==> config.mk <==
export PLATFORM = ihp-sg13g2
export DESIGN_NAME = clock_control_logic_fanout_flat
export DESIGN_NICKNAME = d
export VERILOG_FILES = /design/src/rtl/clock_control_pkg.sv /design/src/rtl/clock_control_logic_fanout_if.sv /design/src/rtl/clock_ack_synchroniser.sv /design/src/rtl/clock_control_logic_fanout.sv /design/src/flat_wrapper.sv
export SDC_FILE = /design/constraint.sdc
export NUM_CORES = 1
export LEC_CHECK = 0
export ABC_AREA = 1
export BUFFER_PORTS_ARGS = -buffer_cell sg13g2_buf_2
export CELL_PAD_IN_SITES_DETAIL_PLACEMENT = 1
export CELL_PAD_IN_SITES_GLOBAL_PLACEMENT = 2
export CORE_UTILIZATION = 30
export DETAILED_ROUTE_END_ITERATION = 10
export PLACE_DENSITY_LB_ADDON = 0.1
export SETUP_SLACK_MARGIN = 0.1
export SLEW_MARGIN = 20
export SYNTH_ARGS = -nofsm -noshare
export SYNTH_HDL_FRONTEND = slang
export SYNTH_SLANG_ARGS = --single-unit
==> constraint.sdc <==
create_clock -name clock -period 2.2 [get_ports clock]
set_input_delay 0.22 -clock clock [delete_from_list [all_inputs] [get_ports clock]]
set_output_delay 0.22 -clock clock [all_outputs]
set_load 0.02 [all_outputs]
==> src/rtl/clock_control_pkg.sv <==
// ----------------------------------------------------------------------------
// clock_control_pkg
//   Shared types for clock-tree node controllers.
//   - clk_node_state_t  : node sequencing state (7 states)
//   - clk_node_status_t : one-hot node status {silent, starting, ready, stopping},
//                         common to the fan-out and single-child controllers
//   - decode_status     : state -> status mapping
//   - holdoff_cnt_width : hold-off counter width, never less than 1 bit
// ----------------------------------------------------------------------------
package clock_control_pkg;

    typedef enum logic [2:0] {
        ST_SILENT     = 3'd0,
        ST_REQ_PARENT = 3'd1,
        ST_ENABLING   = 3'd2,
        ST_READY      = 3'd3,
        ST_HOLDOFF    = 3'd4,
        ST_DISABLING  = 3'd5,
        ST_RELEASE    = 3'd6
    } clk_node_state_t;

    typedef struct packed {
        logic silent;
        logic starting;
        logic ready;
        logic stopping;
    } clk_node_status_t;

    // Exactly one status bit is set for every encoding. The unused encoding
    // reports silent, matching the state the FSM recovers to from it.
    function automatic clk_node_status_t decode_status(clk_node_state_t s);
        clk_node_status_t st;
        st = '0;
        case (s)
            ST_SILENT:                   st.silent   = 1'b1;
            ST_REQ_PARENT, ST_ENABLING:  st.starting = 1'b1;
            ST_READY, ST_HOLDOFF:        st.ready    = 1'b1;
            ST_DISABLING, ST_RELEASE:    st.stopping = 1'b1;
            default:                     st.silent   = 1'b1;
        endcase
        return st;
    endfunction

    // $clog2(n+1) bits hold the values 0..n; a zero hold-off still needs a
    // 1-bit counter so that the register has a legal width.
    function automatic int unsigned holdoff_cnt_width(int unsigned n);
        return (n == 0) ? 1 : $clog2(n + 1);
    endfunction

endpackage : clock_control_pkg

==> src/rtl/clock_control_logic_fanout_if.sv <==
// ----------------------------------------------------------------------------
// clock_control_logic_fanout_if
//   Signal bundle of one clock-tree node controller.
//   Parent side : parent_request (node->parent), parent_ready, parent_silent
//   Child side  : child_request (children->node), child_ready/silent/
//                 starting/stopping (node->children, replicated status)
//   Macro side  : async_enable (node->macro), async_enable_ack (asynchronous)
//   Error       : protocol_error (sticky)
//   Modports    : slave  - the node controller itself
//                 master - the environment around it (parent, children, macro)
// ----------------------------------------------------------------------------
interface clock_control_logic_fanout_if #(
    parameter int unsigned NUM_CHILDREN = 4
);

    logic                    parent_request;
    logic                    parent_ready;
    logic                    parent_silent;
    logic [NUM_CHILDREN-1:0] child_request;
    logic [NUM_CHILDREN-1:0] child_ready;
    logic [NUM_CHILDREN-1:0] child_silent;
    logic [NUM_CHILDREN-1:0] child_starting;
    logic [NUM_CHILDREN-1:0] child_stopping;
    logic                    async_enable;
    logic                    async_enable_ack;
    logic                    protocol_error;

    modport slave (
        input  parent_ready,
        input  parent_silent,
        input  child_request,
        input  async_enable_ack,
        output parent_request,
        output child_ready,
        output child_silent,
        output child_starting,
        output child_stopping,
        output async_enable,
        output protocol_error
    );

    modport master (
        output parent_ready,
        output parent_silent,
        output child_request,
        output async_enable_ack,
        input  parent_request,
        input  child_ready,
        input  child_silent,
        input  child_starting,
        input  child_stopping,
        input  async_enable,
        input  protocol_error
    );

endinterface : clock_control_logic_fanout_if

==> src/rtl/clock_ack_synchroniser.sv <==
// ----------------------------------------------------------------------------
// clock_ack_synchroniser
//   Multi-flop synchroniser bringing an asynchronous acknowledge into the
//   clock domain. Reusable for any level-type asynchronous ack.
//   Ports:
//     clock   in  1  destination clock (rising edge)
//     reset   in  1  synchronous, active-high; clears the whole chain
//     async_i in  1  asynchronous level input
//     sync_o  out 1  async_i delayed by STAGES flops
//   Parameters:
//     STAGES  number of flops in the chain (>= 2)
// ----------------------------------------------------------------------------
module clock_ack_synchroniser #(
    parameter int unsigned STAGES = 2
) (
    input  logic clock,
    input  logic reset,
    input  logic async_i,
    output logic sync_o
);

    logic [STAGES-1:0] sync_q;

    // NOTE: sequential state uses non-blocking assignments so every flop in
    // the chain samples the value its neighbour held before the edge.
    always_ff @(posedge clock) begin
        if (reset) begin
            sync_q <= '0;
        end else begin
            sync_q <= {sync_q[STAGES-2:0], async_i};
        end
    end

    assign sync_o = sync_q[STAGES-1];

endmodule : clock_ack_synchroniser

==> src/rtl/clock_control_logic_fanout.sv <==
// ----------------------------------------------------------------------------
// clock_control_logic_fanout
//   Clock-tree node controller for one gated clock slice serving NUM_CHILDREN
//   downstream requesters. ORs child demand into one upstream request,
//   sequences the slice gate enable with an ack handshake, and holds the gate
//   open through short demand gaps with a stop hold-off counter.
//   Ports:
//     clock    in  1  node clock, rising edge
//     reset    in  1  synchronous, active-high
//     node_if  slave modport of clock_control_logic_fanout_if:
//       parent_request out, parent_ready in, parent_silent in,
//       child_request in [N], child_ready/silent/starting/stopping out [N],
//       async_enable out, async_enable_ack in (async), protocol_error out
//   Parameters:
//     NUM_CHILDREN     child channels (>= 1)
//     STOP_HOLDOFF     zero-demand cycles tolerated in READY (0 = stop at once)
//     ACK_SYNC_STAGES  synchroniser depth for async_enable_ack (>= 2)
//   Every output is a decode of registered state only; no input reaches an
//   output combinationally.
// ----------------------------------------------------------------------------
module clock_control_logic_fanout
    import clock_control_pkg::*;
#(
    parameter int unsigned NUM_CHILDREN    = 4,
    parameter int unsigned STOP_HOLDOFF    = 8,
    parameter int unsigned ACK_SYNC_STAGES = 2
) (
    input logic                          clock,
    input logic                          reset,
    clock_control_logic_fanout_if.slave  node_if
);

    localparam int unsigned CNT_W = holdoff_cnt_width(STOP_HOLDOFF);
    // First count loaded on entering HOLDOFF; the zero-count cycle is itself
    // one of the tolerated cycles, hence the -1.
    localparam logic [CNT_W-1:0] HOLDOFF_LOAD =
        CNT_W'((STOP_HOLDOFF == 0) ? 0 : STOP_HOLDOFF - 1);

    clk_node_state_t  state_q, state_d;
    logic [CNT_W-1:0] cnt_q, cnt_d;
    logic             err_q, err_d;
    logic             demand;
    logic             ack_s;
    clk_node_status_t status;

    assign demand = |node_if.child_request;

    clock_ack_synchroniser #(
        .STAGES (ACK_SYNC_STAGES)
    ) u_ack_sync (
        .clock   (clock),
        .reset   (reset),
        .async_i (node_if.async_enable_ack),
        .sync_o  (ack_s)
    );

    // ------------------------------------------------------------------
    // State, counter and error registers
    // ------------------------------------------------------------------
    always_ff @(posedge clock) begin
        if (reset) begin
            state_q <= ST_SILENT;
            cnt_q   <= '0;
            err_q   <= 1'b0;
        end else begin
            state_q <= state_d;
            cnt_q   <= cnt_d;
            err_q   <= err_d;
        end
    end

    // ------------------------------------------------------------------
    // Next-state logic
    // ------------------------------------------------------------------
    // NOTE: every signal driven here gets a default first so that no path
    // through the case leaves it unassigned and infers a latch.
    always_comb begin
        state_d = state_q;
        cnt_d   = cnt_q;

        case (state_q)
            ST_SILENT: begin
                if (demand) begin
                    state_d = ST_REQ_PARENT;
                end
            end

            // No abort here: once the parent has been asked, the start
            // sequence completes even if demand disappears meanwhile.
            ST_REQ_PARENT: begin
                if (node_if.parent_ready) begin
                    state_d = ST_ENABLING;
                end
            end

            ST_ENABLING: begin
                if (ack_s) begin
                    state_d = ST_READY;
                end
            end

            ST_READY: begin
                if (!demand) begin
                    if (STOP_HOLDOFF == 0) begin
                        state_d = ST_DISABLING;
                    end else begin
                        state_d = ST_HOLDOFF;
                        cnt_d   = HOLDOFF_LOAD;
                    end
                end
            end

            // Returning demand wins over expiry; the count only runs down
            // while demand stays absent and stops at zero.
            ST_HOLDOFF: begin
                if (demand) begin
                    state_d = ST_READY;
                    cnt_d   = '0;
                end else if (cnt_q == '0) begin
                    state_d = ST_DISABLING;
                end else begin
                    cnt_d = cnt_q - CNT_W'(1);
                end
            end

            ST_DISABLING: begin
                if (!ack_s) begin
                    state_d = ST_RELEASE;
                end
            end

            // Demand raised here waits for the parent to be fully stopped;
            // SILENT then restarts the sequence cleanly.
            ST_RELEASE: begin
                if (node_if.parent_silent) begin
                    state_d = ST_SILENT;
                end
            end

            default: begin
                state_d = ST_SILENT;
                cnt_d   = '0;
            end
        endcase
    end

    // Sticky: losing the parent clock while the gate is (being) opened is a
    // protocol violation. It is reported only; sequencing ignores it.
    always_comb begin
        err_d = err_q;
        if (!node_if.parent_ready &&
            (state_q inside {ST_ENABLING, ST_READY, ST_HOLDOFF})) begin
            err_d = 1'b1;
        end
    end

    // ------------------------------------------------------------------
    // Outputs: pure decodes of the state register
    // ------------------------------------------------------------------
    assign status = decode_status(state_q);

    assign node_if.parent_request = (state_q inside {ST_REQ_PARENT, ST_ENABLING,
                                                     ST_READY, ST_HOLDOFF,
                                                     ST_DISABLING});
    assign node_if.async_enable   = (state_q inside {ST_ENABLING, ST_READY,
                                                     ST_HOLDOFF});
    assign node_if.protocol_error = err_q;

    assign node_if.child_silent   = {NUM_CHILDREN{status.silent}};
    assign node_if.child_starting = {NUM_CHILDREN{status.starting}};
    assign node_if.child_ready    = {NUM_CHILDREN{status.ready}};
    assign node_if.child_stopping = {NUM_CHILDREN{status.stopping}};

endmodule : clock_control_logic_fanout

==> src/flat_wrapper.sv <==
// flat-port wrapper written by rule: the top's interface ports become plain ports
module clock_control_logic_fanout_flat import clock_control_pkg::*;
#(
    parameter int unsigned NUM_CHILDREN    = 4,
    parameter int unsigned STOP_HOLDOFF    = 8,
    parameter int unsigned ACK_SYNC_STAGES = 2
)
  (clock, reset, node_if_parent_ready, node_if_parent_silent, node_if_child_request, node_if_async_enable_ack, node_if_parent_request, node_if_child_ready, node_if_child_silent, node_if_child_starting, node_if_child_stopping, node_if_async_enable, node_if_protocol_error);
  clock_control_logic_fanout_if #(.NUM_CHILDREN(NUM_CHILDREN)) node_if_i ();
  input logic clock;
  input logic reset;
  input wire logic [$bits(node_if_i.parent_ready)-1:0] node_if_parent_ready;
  input wire logic [$bits(node_if_i.parent_silent)-1:0] node_if_parent_silent;
  input wire logic [$bits(node_if_i.child_request)-1:0] node_if_child_request;
  input wire logic [$bits(node_if_i.async_enable_ack)-1:0] node_if_async_enable_ack;
  output wire logic [$bits(node_if_i.parent_request)-1:0] node_if_parent_request;
  output wire logic [$bits(node_if_i.child_ready)-1:0] node_if_child_ready;
  output wire logic [$bits(node_if_i.child_silent)-1:0] node_if_child_silent;
  output wire logic [$bits(node_if_i.child_starting)-1:0] node_if_child_starting;
  output wire logic [$bits(node_if_i.child_stopping)-1:0] node_if_child_stopping;
  output wire logic [$bits(node_if_i.async_enable)-1:0] node_if_async_enable;
  output wire logic [$bits(node_if_i.protocol_error)-1:0] node_if_protocol_error;
  assign node_if_i.parent_ready = node_if_parent_ready;
  assign node_if_i.parent_silent = node_if_parent_silent;
  assign node_if_i.child_request = node_if_child_request;
  assign node_if_i.async_enable_ack = node_if_async_enable_ack;
  assign node_if_parent_request = node_if_i.parent_request;
  assign node_if_child_ready = node_if_i.child_ready;
  assign node_if_child_silent = node_if_i.child_silent;
  assign node_if_child_starting = node_if_i.child_starting;
  assign node_if_child_stopping = node_if_i.child_stopping;
  assign node_if_async_enable = node_if_i.async_enable;
  assign node_if_protocol_error = node_if_i.protocol_error;
  clock_control_logic_fanout #(.NUM_CHILDREN(NUM_CHILDREN), .STOP_HOLDOFF(STOP_HOLDOFF), .ACK_SYNC_STAGES(ACK_SYNC_STAGES)) u_core (.clock(clock), .reset(reset), .node_if(node_if_i));
endmodule
# [Yosys cells after proc, flatten, opt, wreduce, memory -nomap -nowiden]
# Index checks and enable logic that the tools add are counted.
[totals] ff_bits=10 input_bits=9 out_inout_bits=19 elab_cells=51
[classes] add_sub_neg=1 eq_ne=14 muxes=17 bitwise_logic=1 reduce_logical=14
[op_table] cell="$mux 3" n=8
[op_table] cell="$pmux 3 s7" n=1
[op_table] cell="$mux 4" n=3
[op_table] cell="$pmux 4 s3" n=1
[op_table] cell="$ne 2x2->1 const B" n=5
[op_table] cell="$eq 3x3->1 const B" n=3
[op_table] cell="$reduce_and 7->1" n=1
[op_table] cell="$eq 3x2->1 const B" n=2
[op_table] cell="$reduce_or 2->1" n=3
[op_table] cell="$reduce_or 6->1" n=1
[op_table] cell="$reduce_bool 5->1" n=1
[op_table] cell="$reduce_or 5->1" n=1
[op_table] cell="$logic_not 4->1" n=1
[op_table] cell="$mux 1" n=4
[op_table] cell="$reduce_or 4->1" n=1
[op_table] cell="$sub 4x1->4 const B" n=1
[op_table] cell="$eq 3x1->1 const B" n=1
[op_table] cell="$logic_not 3->1" n=1
[op_table] cell="$ne 3x1->1 const B" n=1
[op_table] cell="$ne 3x2->1 const B" n=1
[op_table] cell="$reduce_and 3->1" n=1
[op_table] cell="$reduce_bool 3->1" n=1
[op_table] cell="$ne 2x1->1 const B" n=1
[op_table] cell="$logic_and 1x1->1" n=1
[op_table] cell="other kinds (2)" n=2

# [Logic depth before layout (Yosys ltp)]
# Gate-level depths: netlist (run 1).
[depth] word_depth=4 mapped_depth=9 depth_no_buf=9

# [Cells and area by module]
# Synthesis (run 1) repeated with hierarchy kept, for this count alone.
[hier_totals] cells_unflattened=126 hier_area_um2=1480.6
[modules_own_cells] module="clock_control_logic_fanout" n_inst=1 cells_per_inst=119 area_each_um2=1339.0 seq_area_each_um2=391.9
[modules_own_cells] module="clock_ack_synchroniser" n_inst=1 cells_per_inst=7 area_each_um2=141.5 seq_area_each_um2=98.0

# [Least setup slack after synthesis (run 1)]
# OpenSTA, ideal clock, no wires.
[synth_path] kind="flip-flop to output port" startpoint="reg u_core.state_q[1]" endpoint="out node_if_child_starting[1]" arrival_time_ps=834 required_ps=1980 path_slack_ps=1146 stages_incl_launch_ff=5 path_cell_list="dfrbpq_1 nand2_1 inv_1 nor3_1 buf_1"
[synth_between] elab_chain_len=3 word_cells_on_any_way=4 classes_between="eq/ne (2); mux (1); reduce/logical (1)"
[synth_rtl] element="from (decl)" line_no="clock_control_logic_fanout.sv:39" source="clk_node_state_t state_q, state_d;"
[synth_rtl] element="from (signal assigned)" line_no="clock_control_logic_fanout.sv:66" source="state_q <= state_d;"
[synth_rtl] element="$eq 3x1->1 / $eq 3x2->1 (equally long branches)" line_no="clock_control_pkg.sv:34" source="case (s)"
[synth_rtl] element="$reduce_or 2->1 *" line_no="clock_control_pkg.sv:34"
[synth_rtl] element="$mux 1 *" line_no="clock_control_pkg.sv:34"
[synth_rtl] element="to (decl)" line_no="flat_wrapper.sv:19" source="output wire logic [$bits(node_if_i.child_starting)-1:0] node_if_child_starting;"
# Mark *: on every way between the ends. The rest lies on a longest branch, timed or not.

# [Final worst setup path (run 1)]
[layout_path] startpoint="reg u_core.state_q[0]" endpoint="out node_if_parent_request"
[layout_between] elab_chain_len=2 word_cells_on_any_way=6 classes_between="eq/ne (5); reduce/logical (1)"
[layout_rtl] element="$eq 3x1->1 (tied with other cells)" line_no="clock_control_logic_fanout.sv:162" source="assign node_if.parent_request = (state_q inside {ST_REQ_PARENT, ST_ENABLING,"
[layout_rtl] element="$reduce_bool 5->1 *" line_no="clock_control_logic_fanout.sv:162"
[layout_rtl] element="to (decl)" line_no="flat_wrapper.sv:16" source="output wire logic [$bits(node_if_i.parent_request)-1:0] node_if_parent_request;"
# Marked as above.

==> key figures, run 1 <==
STA
  – Max Freq: between 800 and 900 MHz
  – Least setup slack across all paths after layout: 1.00 ns
  – Worst Clk Skew: approximately 0.0017 ns
  – Pins over their fanout limit: 0
  – Final Critical Period: between 1 and 1.5 ns
  – Setup-violating endpoint count in the final report: 0
  – Setup TNS after final layout: 0 ns
  – Relative slew margins: 0.908
  – Setup repair after global routing missed its margin: no
  – Share of the clock period used by the worst path: 0.544
  – Min Hold Slack: roughly 0.21 ns
  – Worst-margin pin slew: roughly 0.23 ns
  – Count of pins over their slew limit: 0
  – Final hold violation count: 0

Floorplan
  – Die extent in y: a little over 100 um
  – Area of the core: 4380 sq um
  – Initial Util: 0.323
  – FP Rows: 17
  – Area of the die: 10700 sq um
  – Top-level port count: 28
  – Die boundary width: 104 um
  – Total number of tap cells: 0

Worst setup path
  – Crit path max-delay cell type: sg13g2_dfrbpq_1
  – Type of the worst setup path: flop to output pin
  – Worst endpoint required time: a little under 2 ns
  – Count of buffering cells on the critical path with inverters included: 1
  – CP Capture Type: output pin
  – Data arrival at the endpoint of the critical path: just under 1 ns
  – Kind of cell adding the most delay to the critical path: simple AND/OR/NAND/NOR gates
  – Delay of the slowest cell on the worst path: ~0.24 ns
  – Type of element launching the critical path: flop
  – Largest fanout on the critical path: 7
  – Crit-path cells: nor2_2 > nand2_2 > nand2_1 > nand2b_1 > buf_2

Drt
  – Highest routed layer: Metal4
  – Initial DRT Pass Iterations: 4
  – Residual DRC: 0
  – Metal2 wire length: between 1500 and 2000 um
  – Total wire length after detailed routing: ~3000 um
  – Routed Metal3 length: 1180 um
  – Number of antenna-violating nets in the routed design: 0
  – Initial drt markers: 44
  – Metal4 WL post-DR: between 30 and 40 um
  – Average routed wire per standard cell: around 21 um
  – Via count: 720
  – Detail-routed via count per cell: ~5.0

Clock tree
  – Post-CTS setup repair buffer count: 0
  – Clk root buf: sg13g2_buf_2
  – Clock H-tree levels: 1
  – Clock tree from TritonCTS: done
  – # resized after CTS: 0
  – Number of sinks on the clock net: 10
  – Clock latency on the worst-skew pair: around 0.15 ns
  – Clock transition at the registers of the reported paths: 0.06 ns
  – Clk buf depth: 2
  – Total CTS buffers: 3
  – # hold bufs at CTS: 0

Placement
  – Worst-case setup slack after placement: ~1.1 ns
  – Routability cong.: approximately 0.45
  – Number of input and output port buffers inserted: 27
  – Half-perimeter wire length after detailed placement: roughly 2600 um

Min path
  – Min-delay worst type: primary input to flop

GRT
  – Via count of the first global-routing pass: roughly 770
  – Remaining global-route overflow: 0
  – Pin count of the biggest net entering global routing: 8
  – Tot GR Track Use: 0.0414
  – Global-route wire length before repair: between 4000 and 5000 um
  – Initial antenna violation count: 0

Power
  – IR Drop Worst-Case VDD: approximately 2.9 mV
  – Power, Total: approximately 1.1 mW
  – Pwr/cell area: 657 nW/um^2
  – Leakage power of the design: roughly 160 nW

Yosys
  – Synth warnings: 1
  – Mapped Area: between 1000 and 1500 sq um
  – Syn Inst Count: about 120
  – Average footprint of a synthesized cell: roughly 12 sq um
  – Unique masters post-synth: 20
  – Sequential-to-total area share from yosys stat: 0.347
  – Commonest register cell after synthesis: sg13g2_dfrbpq_1
  – Total of flip-flops plus latches after synthesis: 10

Cells and area
  – Proportion of layout cells with a drive suffix above 1: 0.371
  – Util after Layout: 0.380
  – Area Overhead vs Synth: 17.7%
  – # nets final: ~150
  – Count of antenna diodes in the layout: 0

Run
  – Max-cap violations: 0

Run status
  – Result of the run: complete, no violations
[worst register-to-register path, stage by stage (launching register included)]
cell and delay, ns:
sg13g2_dfrbpq_1 0.27, sg13g2_nor2_1 0.17, sg13g2_nand2_1 0.13, sg13g2_nand2b_1 0.06, sg13g2_nand2_1 0.14, sg13g2_nand3_1 0.12, sg13g2_nand2_1 0.07, sg13g2_nand2_1 0.06
sg13g2_nor2b_2 0.04
[placed cells by master, fill, tap and decap left out, drive strengths merged]
master and count:
nor2b 11, nand2b 3, nand4 3, inv 12, o21ai 2, nand3 5
dfrbpq 10, a21oi 6, xnor2 2, nand2 26, tiehi 10, nor3 5
nor2 18, buf 30
[through the flow]
stage	instances	cell area [sq um]
floorplan	125	1480
global placement	140	1640
detailed placement	140	1640
CTS	143	1660
global route	143	1660
finish	143	1660
[power breakdown]
part / internal [mW] / switching (mW) / total (mW)
clock network: 0.0271 / 0.0361 / 0.0634
logic: 0.260 / 0.405 / 0.665
registers: 0.321 / 0.0438 / 0.365
[synthesized netlist by cell type (3+ instances only)]
cell type         n  area [sq um]
sg13g2_nor2b_1    5          45.4
sg13g2_nor2_1    11          79.8
sg13g2_buf_1     12          87.1
sg13g2_nand2_2    4          43.5
sg13g2_nand3_1    5          45.4
sg13g2_nand2_1   22           160
sg13g2_a21oi_1    6          54.4
sg13g2_nand2b_1   3          27.2
sg13g2_nor2b_2    6          76.2
sg13g2_nand4_1    3          32.7
sg13g2_dfrbpq_1  10           490
sg13g2_inv_1      9          49.0
sg13g2_nor2_2     7          76.2
sg13g2_nor3_2     3          49.0
[cell families (layout without fill, tap and decap cells)]
family | Yosys count | in the layout | synth area share
buffers and inverters | 24 | 42 | 0.114
AOI/OAI and AO/OA | 8 | 8 | 0.0513
other | 1 | 10 | 0.00513
xor gates and xnor gates | 2 | 2 | 0.0205
and+or+nand+nor | 71 | 71 | 0.462
DFF | 10 | 10 | 0.347
[flip-flops by register name, summed over array words and instances, names as in the netlist]
signal,count
u_core.node_if.protocol_error,1
u_core.state_q,3
u_core.u_ack_sync.sync_q,2
u_core.cnt_q,4
[per-layer routing]
metal | global-route usage | up-vias
Metal5 | 0 | -
Metal4 | 0 | 0
Metal3 | 0.0548 | 6
Metal2 | 0.120 | 309
Metal1 | - | 405
[path summary, 6_finish.rpt]
| kind | depth (start not counted) | to | slack (ns) | from |
|---|---|---|---|---|
| worst max-delay path | 5 | node_if_parent_request | 1.00 | u_core.state_q[0] |
| worst min-delay path | 2 | u_core.u_ack_sync.sync_q[0] | 0.21 | node_if_async_enable_ack |
| worst max register to register | 8 | u_core.state_q[1] | 1.05 | u_core.state_q[2] |
| worst min register to register | 1 | u_core.u_ack_sync.sync_q[1] | 0.27 | u_core.u_ack_sync.sync_q[0] |
[layout make-up]
cell class,count,area [sq um]
inverters,12,74.4
multi-input cells,81,755
tie cells,10,72.6
repair buffers,27,245
clock buffers,3,27.2
fillers,346,2720
flip-flops and latches,10,490
Power figures use the tool's default switching activity.
==> inputs of run 2 (changes only) <==
--- a/config.mk
+++ b/config.mk
@@ -5,11 +5,12 @@
 export SDC_FILE = /design/constraint.sdc
 export NUM_CORES = 1
 export LEC_CHECK = 0
-export ABC_AREA = 1
+export ABC_AREA = 0
 export BUFFER_PORTS_ARGS = -buffer_cell sg13g2_buf_2
 export CELL_PAD_IN_SITES_DETAIL_PLACEMENT = 1
 export CELL_PAD_IN_SITES_GLOBAL_PLACEMENT = 2
-export CORE_UTILIZATION = 30
+export CORE_ASPECT_RATIO = 0.8
+export CORE_UTILIZATION = 27
 export DETAILED_ROUTE_END_ITERATION = 10
 export PLACE_DENSITY_LB_ADDON = 0.1
 export SETUP_SLACK_MARGIN = 0.1
==> constraint.sdc (replaced) <==
create_clock -name clock -period 0.95 [get_ports clock]
set_input_delay 0.095 -clock clock [delete_from_list [all_inputs] [get_ports clock]]
set_output_delay 0.095 -clock clock [all_outputs]
set_load 0.02 [all_outputs]
==> key figures, run 2 <==
Run status
  – Result of the run: finished with violations (was complete, no violations)
  – Failing checks: negative setup slack

Drt
  – Initial drt markers: 28 (was 44)
  – Via count: 847 (was 720)
  – Average routed wire per standard cell: 22.3 um (was 21.3 um)
  – Number of antenna-violating nets in the routed design: 0 (unchanged)
  – Routed Metal3 length: 1520 um (was 1180 um)
  – Total wire length after detailed routing: 3680 um (was 3040 um)
  – Metal2 wire length: 2050 um (was 1820 um)
  – Residual DRC: 0 (unchanged)
  – Initial DRT Pass Iterations: 4 (unchanged)
  – Detail-routed via count per cell: 5.13 (was 5.03)
  – Metal4 WL post-DR: 108 um (was 38 um)

Worst setup path
  – Largest fanout on the critical path: 3 (was 7)
  – Destination of the worst register-to-register timing path: u_core.cnt_q[0] (was u_core.state_q[1])
  – Worst endpoint required time: 1.00 ns (was 1.98 ns)
  – Type of element launching the critical path: flop (unchanged)
  – Type of the worst setup path: flop to flop (was flop to output pin)
  – Data arrival at the endpoint of the critical path: 1.15 ns (was 0.98 ns)
  – R2R setup slack: -0.15 ns (was 1.05 ns)
  – Critical path origin: u_core.state_q[2] (was u_core.state_q[0])
  – Beginning of the worst register-to-register path: u_core.state_q[2] (unchanged)
  – Count of cells along the worst register-to-register path: 8 (unchanged)
  – Setup crit end: u_core.cnt_q[0] (was node_if_parent_request)
  – CP Capture Type: flop (was output pin)

STA
  – Pins over their fanout limit: 0 (unchanged)
  – Worst Clk Skew: 0.000522 ns (was 0.00170 ns)
  – Final hold violation count: 0 (unchanged)
  – Count of pins over their slew limit: 0 (unchanged)
  – Setup repair after global routing missed its margin: yes (was no)
  – Max Freq: ~910 MHz
  – Share of the clock period used by the worst path: 1.15
  – Least setup slack across all paths after layout: -0.146 ns (was 1.00 ns)
  – Worst-margin pin slew: 0.191 ns (was 0.232 ns)
  – Setup-violating endpoint count in the final report: 24 (was 0)
  – Relative slew margins: 0.924 (was 0.908)
  – Final Critical Period: about 1.1 ns

Power
  – Leakage power of the design: 165 nW (was 163 nW)
  – Pwr/cell area: 1040 nW/um^2 (was 657 nW/um^2)
  – IR Drop Worst-Case VDD: 5.91 mV (was 2.87 mV)
  – Internal portion of total power: 1.53 mW (was 0.608 mW)
  – Combinational cell fraction of total power: 0.615 (was 0.608)
  – Power, Total: 2.34 mW (was 1.09 mW)
  – Clock group share of total power: 0.096 (was 0.058)
  – Reported net switching power: 0.808 mW (was 0.485 mW)
  – Fraction of power spent switching nets: 0.346 (was 0.444)
  – Proportion of power drawn by flip-flops and latches: 0.288 (was 0.334)

Floorplan
  – Initial Util: 0.285 (was 0.323)
  – Top-level port count: 28 (unchanged)
  – Area of the die: 11300 sq um (was 10700 sq um)
  – Area of the core: 4790 sq um (was 4380 sq um)
  – Die boundary width: 114 um (was 104 um)
  – Total number of tap cells: 0 (unchanged)
  – Die extent in y: 98.6 um (was 104 um)
  – FP Rows: 16 (was 17)

Cells and area
  – Final Instance Area: 2250 sq um (was 1660 sq um)
  – Register with the most flip-flops: u_core.cnt_q (unchanged)
  – Largest regs: u_core.cnt_q x4, u_core.state_q x3, u_core.u_ack_sync.sync_q x2 (unchanged)
  – Util after Layout: 0.470 (was 0.380)
  – # nets final: 175 (was 154)
  – Area Overhead vs Synth: 65.2% (was 17.7%)
  – Count of antenna diodes in the layout: 0 (unchanged)
  – Most common cell after layout, fill and taps aside: sg13g2_buf_1 (was sg13g2_buf_2)
  – Leading cell types in the layout, fill and taps excluded: sg13g2_buf_1, sg13g2_buf_2, sg13g2_buf_8 (was sg13g2_buf_2, sg13g2_nand2_1, sg13g2_nor2_1)
  – Proportion of layout cells with a drive suffix above 1: 0.412 (was 0.371)
  – Register cell area after layout: 497 sq um (was 490 sq um)
  – Number of fill cells in the layout: 339 (was 346)
  – Largest register FFs: 4 (unchanged)
  – Number of standard cells in the layout, taps in and fillers out: 165 (was 143)
  – Multi-input combinational cell area: 726 sq um (was 755 sq um)

Clock tree
  – Clk root buf: sg13g2_buf_4 (was sg13g2_buf_2)
  – Clock tree from TritonCTS: done (unchanged)
  – Number of sinks on the clock net: 10 (unchanged)
  – Total CTS buffers: 3 (unchanged)
  – Clock transition at the registers of the reported paths: 0.04 ns (was 0.06 ns)
  – Clock latency on the worst-skew pair: 0.17 ns (was 0.15 ns)
  – Clock H-tree levels: 1 (unchanged)
  – Clk buf depth: 2 (unchanged)

Yosys
  – Unique masters post-synth: 27 (was 20)
  – Average footprint of a synthesized cell: 13.5 sq um (was 12.2 sq um)
  – Yosys top cell by area: sg13g2_dfrbpq_1 (unchanged)
  – Mapped Area: 1360 sq um (was 1410 sq um)
  – Commonest register cell after synthesis: sg13g2_dfrbpq_1 (unchanged)
  – Synth warnings: 1 (unchanged)
  – Top cell type's share of synthesized area: 0.359 (was 0.347)
  – Sequential-to-total area share from yosys stat: 0.359 (was 0.347)
  – Most used standard cells in the synthesized netlist: sg13g2_buf_1, sg13g2_a21oi_1, sg13g2_o21ai_1 (was sg13g2_nand2_1, sg13g2_buf_1, sg13g2_nor2_1)
  – Area contributors post-synth: sg13g2_dfrbpq_1, sg13g2_a21oi_1, sg13g2_buf_1 (was sg13g2_dfrbpq_1, sg13g2_nand2_1, sg13g2_buf_1)
  – Syn Inst Count: 101 (was 116)
  – Total of flip-flops plus latches after synthesis: 10 (unchanged)
  – Most frequent cell after synthesis: sg13g2_buf_1 (was sg13g2_nand2_1)

Placement
  – Number of input and output port buffers inserted: 27 (unchanged)
  – Worst-case setup slack after placement: -0.0380 ns (was 1.10 ns)
  – Routability cong.: 0.449 (was 0.455)
  – Placed insts: 138 (was 140)
  – Area after detailed placement: 1710 sq um (was 1640 sq um)
  – Half-perimeter wire length after detailed placement: 2690 um (was 2590 um)

GRT
  – Tot GR Track Use: 0.0441 (was 0.0414)
  – Via count of the first global-routing pass: 939 (was 767)
  – Global-route wire length before repair: 5620 um (was 4820 um)
  – Initial antenna violation count: 0 (unchanged)
  – Pin count of the biggest net entering global routing: 8 (unchanged)
  – Remaining global-route overflow: 0 (unchanged)

Run
  – Max-cap violations: 0 (unchanged)

Min path
  – Min-delay worst type: primary input to flop (unchanged)
## run 2: cell types whose count changed after synthesis, moves of 6 or more
cell / previous run / this run
sg13g2_o21ai_1: 2 / 11
sg13g2_nor2_2: 7 / 1
sg13g2_a21oi_1: 6 / 13
sg13g2_nand2_1: 22 / 7
sg13g2_nor2b_2: 6 / 0
sg13g2_nor2_1: 11 / 5
## run 2: power by group through the flow
| stage | clock network, mW | logic [mW] | registers (mW) |
|---|---|---|---|
| final | 0.225 | 1.44 | 0.674 |
| after global routing | 0.250 | 1.53 | 0.676 |
| after CTS | 0.231 | 1.13 | 0.669 |
| after detailed placement | 0 | 0.880 | 0.701 |
| after global placement | 0 | 0.875 | 0.701 |
| after floorplan | 0 | 0.689 | 0.683 |
## run 2: worst max-delay path: stages (launching register included)
cell	delay (ns)
sg13g2_dfrbpq_2	0.21
sg13g2_buf_8	0.08
sg13g2_nand2b_1	0.08
sg13g2_buf_1	0.09
sg13g2_buf_2	0.08
sg13g2_a21oi_2	0.07
sg13g2_a21o_2	0.15
sg13g2_mux2_1	0.18
sg13g2_nor2_2	0.04
## run 2: worst min path at each step
stage | start | endpoint | slack, ns | cells after the start
after floorplan | node_if_async_enable_ack | u_core.u_ack_sync.sync_q[0] | 0.19 | 1
after global placement | u_core.u_ack_sync.sync_q[0] | u_core.u_ack_sync.sync_q[1] | 0.25 | 1
after detailed placement | u_core.u_ack_sync.sync_q[0] | u_core.u_ack_sync.sync_q[1] | 0.25 | 1
after CTS | node_if_async_enable_ack | u_core.u_ack_sync.sync_q[0] | 0.07 | 2
after global routing | reset | u_core.cnt_q[0] | 0.08 | 2
final | node_if_async_enable_ack | u_core.u_ack_sync.sync_q[0] | 0.08 | 2
## run 2: repair_timing
| item | in CTS | in global routing |
|---|---|---|
| pin swaps | 13 | 7 |
| hold buffers | 0 | 0 |
| setup endpoints to repair | 26 | 26 |
| gates resized for setup | 14 | 22 |
| setup buffers | 18 | 5 |
| endpoints found under the hold margin | 0 | 0 |
## run 2: per-layer routing
| metal | global-route usage | part of all wire | vias to the layer above |
|---|---|---|---|
| Metal1 | - | - | 460 |
| Metal2 | 0.108 | 0.56 | 374 |
| Metal3 | 0.0693 | 0.41 | 13 |
| Metal4 | 0.00426 | 0.029 | 0 |
| Metal5 | 0 | 0 | - |
## run 2: area by class of cell
type / instances / share of cell area
clock buffer: 4 / 0.0225
timing repair buffer: 69 / 0.385
tie: 10 / 0.0322
sequential: 10 / 0.221
multi-input combinational: 67 / 0.322
inverter: 5 / 0.0177
## run 2: per-stage QoR
step	setup TNS, ns	hold slack [ns]
2_1_floorplan	0	0.185
3_3_place_gp	-0.0331	0.248
3_5_place_dp	-0.0846	0.249
4_1_cts	-1.23	0.0734
5_1_grt	-3.69	0.0775
6_report	-2.21	0.0767
## run 2: logic make-up after synthesis
| family | after synthesis | share of synthesized area |
|---|---|---|
| multiplexers | 2 | 0.0266 |
| other | 1 | 0.00532 |
| AO/OA/AOI/OAI | 30 | 0.218 |
| flip-flops | 10 | 0.359 |
| buffers and inverters | 23 | 0.136 |
| AND/OR/NAND/NOR | 35 | 0.255 |
==> inputs of run 3 (changes only) <==
--- a/config.mk
+++ b/config.mk
@@ -14,6 +14,7 @@
 export DETAILED_ROUTE_END_ITERATION = 10
 export PLACE_DENSITY_LB_ADDON = 0.1
 export SETUP_SLACK_MARGIN = 0.1
+export SKIP_CTS_REPAIR_TIMING = 1
 export SLEW_MARGIN = 20
 export SYNTH_ARGS = -nofsm -noshare
 export SYNTH_HDL_FRONTEND = slang
==> key figures, run 3 (synthesis results as in run 2) <==
Drt
  – Total wire length after detailed routing: 3400 um (was 3680 um)
  – Detail-routed via count per cell: 5.16 (was 5.13)
  – Average routed wire per standard cell: 21.9 um (was 22.3 um)
  – Via count: 800 (was 847)
  – Residual DRC: 0 (unchanged)
  – Initial DRT Pass Iterations: 4 (unchanged)
  – Highest routed layer: Metal4 (unchanged)
  – Metal4 WL post-DR: 85 um (was 108 um)
  – Number of antenna-violating nets in the routed design: 0 (unchanged)
  – Initial drt markers: 28 (unchanged)
  – Routed Metal3 length: 1450 um (was 1520 um)
  – Metal2 wire length: 1860 um (was 2050 um)

Worst setup path
  – CP Capture Type: output pin (was flop)
  – Crit-path cells: buf_8 > nand2b_1 > buf_2 > nand2b_2 > buf_1 > nand2_1 > buf_2 (was buf_8 > nand2b_1 > buf_1 > buf_2 > a21oi_2 > a21o_2 > mux2_1 > nor2_2)
  – Count of cells along the worst register-to-register path: 6 (was 8)
  – Delay of the slowest cell on the worst path: 0.20 ns (was 0.21 ns)
  – Data arrival at the endpoint of the critical path: 0.98 ns (was 1.15 ns)
  – Type of element launching the critical path: flop (unchanged)
  – Critical path origin: u_core.state_q[2] (unchanged)
  – Type of the worst setup path: flop to output pin (was flop to flop)
  – Largest fanout on the critical path: 4 (was 3)
  – R2R setup slack: -0.06 ns (was -0.15 ns)
  – Worst endpoint required time: 0.85 ns (was 1.00 ns)
  – Destination of the worst register-to-register timing path: u_core.cnt_q[0] (unchanged)
  – Crit path max-delay cell type: sg13g2_dfrbpq_2 (unchanged)
  – Beginning of the worst register-to-register path: u_core.state_q[1] (was u_core.state_q[2])
  – Cell seen most often among critical-path stages: sg13g2_buf_2

STA
  – Share of the clock period used by the worst path: 1.13 (was 1.15)
  – Worst-margin pin slew: 0.245 ns (was 0.191 ns)
  – Relative slew margins: 0.902 (was 0.924)
  – Max Freq: 934 MHz (was 912 MHz)
  – Least setup slack across all paths after layout: -0.121 ns (was -0.146 ns)
  – Setup repair after global routing missed its margin: yes (unchanged)
  – Final hold violation count: 0 (unchanged)
  – Final Critical Period: 1.07 ns (was 1.10 ns)
  – Count of pins over their slew limit: 0 (unchanged)
  – Pins over their fanout limit: 0 (unchanged)
  – Worst Clk Skew: 0.000355 ns (was 0.000522 ns)
  – Setup-violating endpoint count in the final report: 23 (was 24)

Min path
  – Min-delay worst type: primary input to flop (unchanged)
  – Worst hold start: reset (was node_if_async_enable_ack)
  – Worst Hold Path EP: u_core.cnt_q[0] (was u_core.u_ack_sync.sync_q[0])
  – Hold path depth: 2 (unchanged)

Power
  – Leakage power of the design: 170 nW (was 165 nW)
  – Clock group share of total power: 0.103 (was 0.096)
  – Internal portion of total power: 1.42 mW (was 1.53 mW)
  – Reported net switching power: 0.769 mW (was 0.808 mW)
  – Fraction of power spent switching nets: 0.351 (was 0.346)
  – Combinational cell fraction of total power: 0.579 (was 0.615)
  – Pwr/cell area: 1060 nW/um^2 (was 1040 nW/um^2)
  – Proportion of power drawn by flip-flops and latches: 0.318 (was 0.288)
  – IR Drop Worst-Case VDD: 5.12 mV (was 5.91 mV)

Cells and area
  – Count of antenna diodes in the layout: 0 (unchanged)
  – Most common cell after layout, fill and taps aside: sg13g2_buf_1 (unchanged)
  – Leading cell types in the layout, fill and taps excluded: sg13g2_buf_1, sg13g2_buf_2, sg13g2_buf_8 (unchanged)
  – Register with the most flip-flops: u_core.cnt_q (unchanged)
  – Largest regs: u_core.cnt_q x4, u_core.state_q x3, u_core.u_ack_sync.sync_q x2 (unchanged)
  – Area Overhead vs Synth: 51.7% (was 65.2%)
  – # nets final: 165 (was 175)
  – Number of fill cells in the layout: 356 (was 339)
  – Proportion of layout cells with a drive suffix above 1: 0.394 (was 0.412)
  – Number of standard cells in the layout, taps in and fillers out: 155 (was 165)
  – Largest register FFs: 4 (unchanged)
  – Util after Layout: 0.432 (was 0.470)
  – Final Instance Area: 2070 sq um (was 2250 sq um)

Clock tree
  – Clk buf depth: 2 (unchanged)
  – Clk root buf: sg13g2_buf_4 (unchanged)
  – Clock latency on the worst-skew pair: 0.17 ns (about the same)
  – Number of sinks on the clock net: 10 (unchanged)
  – Total CTS buffers: 3 (unchanged)
  – Clock transition at the registers of the reported paths: 0.04 ns (about the same)
  – Clock tree from TritonCTS: done (unchanged)
  – Clock H-tree levels: 1 (unchanged)

Floorplan
  – Area of the core: 4790 sq um (unchanged)
  – Die extent in y: 98.6 um (unchanged)
  – Top-level port count: 28 (unchanged)
  – FP Rows: 16 (unchanged)
  – Die boundary width: 114 um (unchanged)
  – Initial Util: 0.285 (unchanged)
  – Area of the die: 11300 sq um (unchanged)
  – Total number of tap cells: 0 (unchanged)

Placement
  – Placed insts: 138 (unchanged)
  – Routability cong.: 0.449 (unchanged)
  – Half-perimeter wire length after detailed placement: 2690 um (unchanged)
  – Area after detailed placement: 1710 sq um (unchanged)
  – Number of input and output port buffers inserted: 27 (unchanged)

GRT
  – Global-route wire length before repair: 5060 um (was 5620 um)
  – Remaining global-route overflow: 0 (unchanged)
  – Initial antenna violation count: 0 (unchanged)
  – Pin count of the biggest net entering global routing: 9 (was 8)
  – Via count of the first global-routing pass: 837 (was 939)
  – Tot GR Track Use: 0.0396 (was 0.0441)

Run status
  – Failing checks: negative setup slack (unchanged)
  – Result of the run: finished with violations (unchanged)

Run
  – Max-cap violations: 0 (unchanged)
run 3: how the worst max path moves through the flow:
stage / to / slack, ns / cells past startpoint
after floorplan: u_core.state_q[1] / 0.07 / 6
final: node_if_async_enable / -0.12 / 7
after CTS: node_if_child_silent[2] / -0.19 / 6
after global routing: node_if_child_ready[2] / -0.18 / 6
after detailed placement: u_core.cnt_q[0] / -0.04 / 5
after global placement: u_core.cnt_q[0] / -0.02 / 7
run 3: power groups by stage:
stage          sequential, mW  combinational (mW)  clock [mW]
3_3_place_gp            0.701               0.875           0
3_5_place_dp            0.701               0.880           0
6_report                0.696                1.27       0.226
4_1_cts                 0.694               0.884       0.231
5_1_grt                 0.699                1.36       0.250
2_1_floorplan           0.683               0.689           0
run 3: worst max-delay path: cells and delay by family (launching register included):
kind	cells	cell delay, ns
DFF	1	0.20
and+or+nand+nor	3	0.23
buffers and inverters	4	0.36
run 3: per-stage QoR:
stage / hold slack (ns) / total power [mW] / TNS, ns / setup slack, ns
floorplan: 0.185 / 1.37 / 0 / 0.0689
global placement: 0.248 / 1.58 / -0.0331 / -0.0184
detailed placement: 0.249 / 1.58 / -0.0846 / -0.0380
CTS: 0.0734 / 1.81 / -2.00 / -0.188
global route: 0.0775 / 2.31 / -2.93 / -0.180
finish: 0.0755 / 2.19 / -1.37 / -0.121
run 3: area by class of cell:
type | count | area [sq um] | share of cell area
Tie cell | 10 | 72.6 | 0.0351
Timing Repair Buffer | 59 | 679 | 0.328
Inverter | 5 | 39.9 | 0.0193
Clock buffer | 4 | 50.8 | 0.0245
Sequential cell | 10 | 497 | 0.240
Multi-Input combinational cell | 67 | 731 | 0.353
run 3: routing by layer:
| layer | global-route usage | vias up |
|---|---|---|
| Metal4 | 0.00128 | 0 |
| Metal5 | 0 | - |
| Metal1 | - | 438 |
| Metal3 | 0.0620 | 14 |
| Metal2 | 0.0998 | 348 |
